===== src/rtl/io_event_fifo.sv =====
// Turns debounced button press edges and switch changes into 14-bit event words
// and buffers them in a first-word-fall-through FIFO for the polling CPU.
module io_event_fifo #(
    parameter int DEPTH = 8,
    parameter int AW    = 3
) (
    input  logic          clk,
    input  logic          rst,
    input  logic [4:0]    button,
    input  logic [7:0]    SW,
    input  logic          rd_en,
    input  logic          clr_ovf,
    output logic [13:0]   rd_data,
    output logic          ev_valid,
    output logic [AW:0]   ev_count,
    output logic          overflow,
    output logic [4:0]    btn_level,
    output logic [7:0]    sw_level
);

    localparam logic [AW:0] FULL_CNT = DEPTH[AW:0];
    localparam logic [AW:0] CNT_ONE  = {{AW{1'b0}}, 1'b1};

    logic [4:0]    btn_prev;
    logic [7:0]    sw_prev;
    logic [AW-1:0] wr_ptr;
    logic [AW-1:0] rd_ptr;
    logic [13:0]   mem [DEPTH];

    logic [4:0]    press;
    logic          sw_chg;
    logic          event_hit;
    logic          empty;
    logic          full;
    logic          do_push;
    logic          do_pop;
    logic          drop;

    // Handshake: ev_valid means rd_data holds the oldest event; the CPU takes it by
    // holding rd_en high across a rising edge. rd_en while ev_valid is low is ignored.
    always_comb begin
        press     = button & ~btn_prev;
        sw_chg    = (SW != sw_prev);
        event_hit = (press != 5'd0) | sw_chg;
        empty     = (ev_count == '0);
        full      = (ev_count == FULL_CNT);
        do_pop    = rd_en & ~empty;
        // A pop in the same cycle frees a slot, so a full FIFO still accepts the push.
        do_push   = event_hit & (~full | do_pop);
        drop      = event_hit & full & ~do_pop;
    end

    always_ff @(posedge clk or posedge rst) begin
        if (rst) begin
            btn_prev  <= '0;
            sw_prev   <= '0;
            btn_level <= '0;
            sw_level  <= '0;
        end else begin
            btn_prev  <= button;
            sw_prev   <= SW;
            btn_level <= button;
            sw_level  <= SW;
        end
    end

    always_ff @(posedge clk or posedge rst) begin
        if (rst) begin
            wr_ptr   <= '0;
            rd_ptr   <= '0;
            ev_count <= '0;
        end else begin
            if (do_push) wr_ptr <= wr_ptr + 1'b1;
            if (do_pop)  rd_ptr <= rd_ptr + 1'b1;
            case ({do_push, do_pop})
                2'b10:   ev_count <= ev_count + CNT_ONE;
                2'b01:   ev_count <= ev_count - CNT_ONE;
                default: ev_count <= ev_count;
            endcase
        end
    end

    // Setting wins over clearing when a drop and clr_ovf land on the same edge.
    always_ff @(posedge clk or posedge rst) begin
        if (rst) begin
            overflow <= 1'b0;
        end else if (drop) begin
            overflow <= 1'b1;
        end else if (clr_ovf) begin
            overflow <= 1'b0;
        end
    end

    always_ff @(posedge clk) begin
        if (do_push) mem[wr_ptr] <= {sw_chg, press, SW};
    end

    always_comb begin
        ev_valid = ~empty;
        rd_data  = empty ? 14'd0 : mem[rd_ptr];
    end

endmodule


===== config.mk =====
export PLATFORM = ihp-sg13g2
export DESIGN_NAME = io_event_fifo
export DESIGN_NICKNAME = d
export VERILOG_FILES = /design/src/rtl/io_event_fifo.sv
export SDC_FILE = /design/constraint.sdc
export NUM_CORES = 1
export LEC_CHECK = 0
export BUFFER_PORTS_ARGS = -buffer_cell sg13g2_buf_1
export CORE_MARGIN = 20
export CORE_UTILIZATION = 54
export DETAILED_ROUTE_END_ITERATION = 7
export PLACE_DENSITY = 0.84
export SLEW_MARGIN = 15
export SYNTH_ARGS = -nofsm -noshare
export SYNTH_HDL_FRONTEND = slang
export SYNTH_SLANG_ARGS = --single-unit

===== constraint.sdc =====
create_clock -name clk -period 1.3 [get_ports clk]
set_clock_uncertainty 0.15 [all_clocks]
set_input_delay 0.13 -clock clk [delete_from_list [all_inputs] [get_ports clk]]
set_output_delay 0.13 -clock clk [all_outputs]
set_load 0.005 [all_outputs]

Yosys cells after proc, flatten, opt, wreduce, memory -nomap -nowiden

Memory sizes are Yosys's and may differ from the RTL's.
Cells that the tools add are included.

$add $sub $neg: 4
$mul: 0
Div/mod/pow operators: 0
$lt $le $gt $ge: 0
Equal/unequal tests: 4
Shifts and indexed selects: 0
Mux-type cells: 6
Bitwise operators: 11
Reductions and logical operators: 4

Operators with widths:

| operator                                          | number |
|---|---|
| 2-to-1 mux 14 bit                                 | 1 |
| != test 8 bit                                     | 1 |
| one-hot mux 4 bit (2 select lines)                | 1 |
| adder 3 x 1 -> 3 bit (second input constant)      | 2 |
| AND 5 bit                                         | 1 |
| NOT 5 bit                                         | 1 |
| nonzero test 5 bit                                | 1 |
| adder 4 x 1 -> 4 bit (second input constant)      | 1 |
| AND 1 bit                                         | 4 |
| == test 4 bit (second input constant)             | 1 |
| zero test 4 bit                                   | 1 |
| 2-to-1 mux 1 bit                                  | 4 |
| nonzero test 2 bit                                | 2 |
| subtractor 4 x 1 -> 4 bit (second input constant) | 1 |
| NOT 1 bit                                         | 3 |
| == test 2 x 1 -> 1 bit (second input constant)    | 1 |
| == test 2 bit (second input constant)             | 1 |
| OR 1 bit                                          | 2 |

Bits in registers: 24
Bits in latches: 0
Memory bits (writable): 112
Bits in read-only memories: 0
Input bits: 17
Output and inout bits: 33
Word-level logic and storage cells: 36
Memories: 1

Memory list:

| name | words | width | read ports | clocked after Yosys merged registers in | wr ports | RTL line | RTL |
|---|---|---|---|---|---|---|---|
| mem  | 8     | 14    | 1          | 0                                       | 1        | 28       | `logic [13:0] mem [DEPTH];` |

Logic depth before layout (Yosys ltp)

Word-level depth: 7
Gate-level depth with buffers: 8
Gate-level depth less buffers: 5

Worst setup path after synthesis

Ideal clock, no wire load.

Kind: register to register
Start: register btn_prev[1]
End: memory mem[7][8]
Library setup time: 122 ps
Arrival time: 1180 ps
Required time: 1028 ps
Slack: -152 ps
Cell stages (with the launch flop): 9
Path buffers: 3
Period minus slack after synthesis: 1452 ps
Cells stage by stage: dfrbpq_1 nor2b_2 buf_8 or4_2 or4_1 buf_4 nand2b_2 buf_8 mux2_1

Word-level cells in the longest chain between the ends: 7

RTL lines:

| item                                   | RTL line | RTL |
|---|---|---|
| start: declaration                     | 24       | `logic [4:0] btn_prev;` |
| start signal: assignment               | 60       | `btn_prev <= button;` |
| NOT 5 bit                              | 42       | `press = button & ~btn_prev;` |
| AND 5 bit                              | 42       |  |
| nonzero test 5 bit                     | 44       | `event_hit = (press != 5'd0) \| sw_chg;` |
| OR 1 bit                               | 44       |  |
| AND 1 bit                              | 49       | `do_push = event_hit & (~full \| do_pop);` |
| 2-to-1 mux 1 bit                       | 95       | `if (do_push) mem[wr_ptr] <= {sw_chg, press, SW};` |
| 2-to-1 mux 1 bit (implied by the code) | 95       |  |
| end: declaration                       | 28       |  |

Every way passes these cells.

Final worst setup path

Start: register sw_prev[1]
End: memory mem[4][6]

Word-level cells in the longest chain between the ends: 5

RTL lines:

| item                                   | RTL line | RTL |
|---|---|---|
| start: declaration                     | 25       | `logic [7:0] sw_prev;` |
| start signal: assignment               | 56       | `sw_prev <= '0;` |
| start signal: assignment               | 61       | `sw_prev <= SW;` |
| != test 8 bit                          | 43       | `sw_chg = (SW != sw_prev);` |
| OR 1 bit                               | 44       |  |
| AND 1 bit                              | 49       |  |
| 2-to-1 mux 1 bit                       | 95       |  |
| 2-to-1 mux 1 bit (implied by the code) | 95       |  |

Every way passes these cells.

==> impl_metrics.tcl <==
set metrics [dict create \
    outcome "complete, but fails checks" \
    violations "fanout limit, setup timing" \
    slowest_delay_ns 0.24 \
    timing.final.hold_violations 0 \
    grt_pass1_vias 5201 \
    seqPwrFrac_pct 42.7 \
    reg2regPathDepth 8 \
    cp-end-kind "flop" \
    clk_pin_slew_ns 0.03 \
    grt_usage_pct 10.6 \
    final.period_utilization_pct 122 \
    crit_start "sw_prev[1]" \
    cap_violations 0 \
    yosysSeqAreaShare_pct 56.0 \
    clockPowerShare_pct 25.2 \
    hp-class "in -> async" \
    worst_r2r_endpoint "mem[4][6]" \
    tightest_slew_ns 0.259 \
    syn-cell-area_um2 11900 \
    drive_above_1_share_pct 23.0 \
    grt_pass1_wl_um 41700 \
    worstSkewPairLatency_ns 0.37 \
    rsz0062_at_grt "true" \
    powerDensity_nw_per_um2 1310 \
    antenna_cells 0 \
    yosys.area.top_type_share_pct 56.0 \
    post_synth_xor_area_fraction_pct 1.71 \
    path_common_cell "buf_8" \
    critical_path.slowest_cell "or4_1" \
    synth_flop_cell "dfrbpq_1" \
    arrival_ns 1.68 \
    synth_cells 457 \
    drv_fanout 1 \
    ys_ff_latch 136 \
    postRouteWirelength_um 28600 \
    synth_compound_area_share_pct 3.34 \
    worst_slack_ns -0.287 \
    core-area_um2 21200 \
    ios 50 \
    path_buf_inv 3 \
    clock_path_buffers 3 \
    relSlewSlack_pct 89.7 \
    cts_made_buffers 49 \
    worst-endpoint-required_ns 1.39 \
    cts.sinks 136 \
    crit_end "mem[4][6]" \
    crit_chain "xnor2_1, nand4_1, buf_4, or4_1, buf_8, nand2b_2, buf_8, mux2_1" \
    synth.area.top_cells "dfrbpq_1 (56%), mux2_1 (16%), mux4_1 (9.0%)" \
    synth_common_cells "dfrbpq_1 (136), mux2_1 (105), mux4_1 (28), nand2_1 (19), o21ai_1 (19)" \
    min_period_ns 1.59 \
    fin_cells 773 \
    die_w_um 188 \
    grt_antenna_before_repair 0 \
    io_buffers 49 \
    start_kind "flop" \
    hpwl_um 15900 \
    vias 5042 \
    syn_to_final_growth_pct 35.4 \
    antenna_left 0 \
    syn_avg_cell_area_um2 26.0 \
    tritoncts "done" \
    nets 784 \
    synth_warnings 1 \
    grt_max_degree 17 \
    gr-total-overflow 0 \
    tap_cells 0 \
    rows 38 \
    drt-pass1-iter-count 5 \
    yosys-mux-area-fraction_pct 25.2 \
    cp.depth 8 \
    ir_drop_v 0.0394 \
    wl_per_cell_um 37.0 \
    dp.cells 684 \
    yosys.area_share.simple_pct 7.23 \
    root_buffer "buf_8" \
    critical_path_class "reg -> reg" \
    die_area_um2 35500 \
    crit_fanout 7 \
    max_freq_mhz 630 \
    p_leak_nw 497 \
    synth_top_cell_by_area "dfrbpq_1" \
    p_int_w 0.0158 \
    synth_comb_area_leader "multiplexers" \
    p_switching_w 0.00519 \
    drt-initial-drc-count 377 \
    htree_levels 5 \
    fp.dieH_um 188 \
    critPathTopFamily "simple AND/OR/NAND/NOR gates" \
    slew_violations 0 \
    yosysMostFrequentCell "dfrbpq_1" \
    drc 0 \
    via_per_inst 6.52 \
    place_congestion 0.532 \
    reg2reg_from "sw_prev[1]" \
    synth_cell_types 38 \
    finalSetupViolations 135 \
    comb_power_share_pct 32.0 \
    r2r_slack_ns -0.29 \
    switching_share_pct 24.7 \
    power.total_w 0.0210 \
    start_util_pct 56.0 \
]
==> power by group through the flow <==
| stage | sequential [W] | combinational, W | clock, W |
|---|---|---|---|
| after floorplan | 0.00854 | 0.00408 | 0 |
| after global placement | 0.00876 | 0.00531 | 0 |
| after detailed placement | 0.00886 | 0.00546 | 0 |
| after CTS | 0.00889 | 0.00627 | 0.00524 |
| after global routing | 0.00909 | 0.00707 | 0.00553 |
| final | 0.00899 | 0.00674 | 0.00531 |
==> through the flow <==
step	hold slack [ns]	setup TNS (ns)	cell area [um2]	worst slack (ns)	util, %
floorplan	0.0122	-9.77	12700	-0.119	-
global placement	0.0794	-25.00	13500	-0.238	63.6
detailed placement	0.0784	-28.16	13500	-0.284	63.6
CTS	0.0125	-25.02	15900	-0.225	74.8
global route	0.0374	-39.02	16100	-0.355	75.8
finish	0.0322	-30.75	16100	-0.287	75.8
==> state kept, by name (all words and copies together), names as in the netlist <==
name / count
btn_prev: 5
ev_count: 4
mem: 112
overflow: 1
rd_ptr: 3
sw_prev: 8
wr_ptr: 3
==> worst min path at each step <==
stage / endpoint / slack (ns) / from / cells after the start
5_1_grt: ev_count[2] / 0.04 / rst / 2
6_report: ev_count[2] / 0.03 / rst / 2
3_3_place_gp: btn_prev[3] / 0.08 / button[3] / 1
2_1_floorplan: btn_prev[0] / 0.01 / button[0] / 0
4_1_cts: ev_count[2] / 0.01 / rst / 2
3_5_place_dp: btn_prev[2] / 0.08 / button[2] / 1
==> area by class of cell <==
cell class	count	area [um2]
Clock inverter	8	43.5
Sequential cell	136	6680
Multi-Input combinational cell	274	4580
Inverter	6	45.4
Timing Repair Buffer	188	2430
Tie cell	112	813
Fill cell	714	5140
Clock buffer	49	1500
==> worst reg2reg max path: stages, from the launching register on <==
cell and delay (ns):
dfrbpq_2 0.19, xnor2_1 0.10, nand4_1 0.17, buf_4 0.13, or4_1 0.24, buf_8 0.10
nand2b_2 0.09, buf_8 0.12, mux2_1 0.17
==> cell usage in the layout (no fill, tap or decap), types with 2 or more instances in the layout <==
cell type	instances
a21o_1	2
a21oi_2	16
a221oi_1	2
and2_1	2
and4_1	3
buf_1	102
buf_16	25
buf_2	28
buf_4	2
buf_8	65
dfrbpq_1	128
dfrbpq_2	8
dlygate4sd3_1	15
inv_1	13
mux2_1	105
mux4_1	28
nand2_1	7
nand2_2	13
nand2b_1	17
nand2b_2	4
nand3_1	8
nand4_1	3
nor2_1	3
nor2_2	6
nor2b_1	4
nor2b_2	5
nor4_2	2
o21ai_1	19
or4_1	3
tiehi	112
xnor2_1	13
==> cell families (layout without fill, tap and decap cells) <==
group / after synthesis / after routing
AOI/OAI and AO/OA: 41 / 41
other: 1 / 112
xor gates and xnor gates: 14 / 14
muxes: 134 / 134
DFF: 136 / 136
buffers and inverters: 46 / 251
and+or+nand+nor: 85 / 85
==> timing repair <==
action,CTS,global route
setup buffers,13,5
pin swaps,19,18
resized for setup,66,31
hold buffers,15,0
setup endpoints to repair,135,137
endpoints found under the hold margin,17,0
==> metal layers <==
layer / up-vias / global-route usage (%) / wire length, um
Metal5: - / 0 / 51
Metal4: 7 / 1.13 / 2110
Metal1: 2300 / - / -
Metal2: 2459 / 29.0 / 15600
Metal3: 276 / 14.2 / 10800
Power figures use the tool's default switching activity.
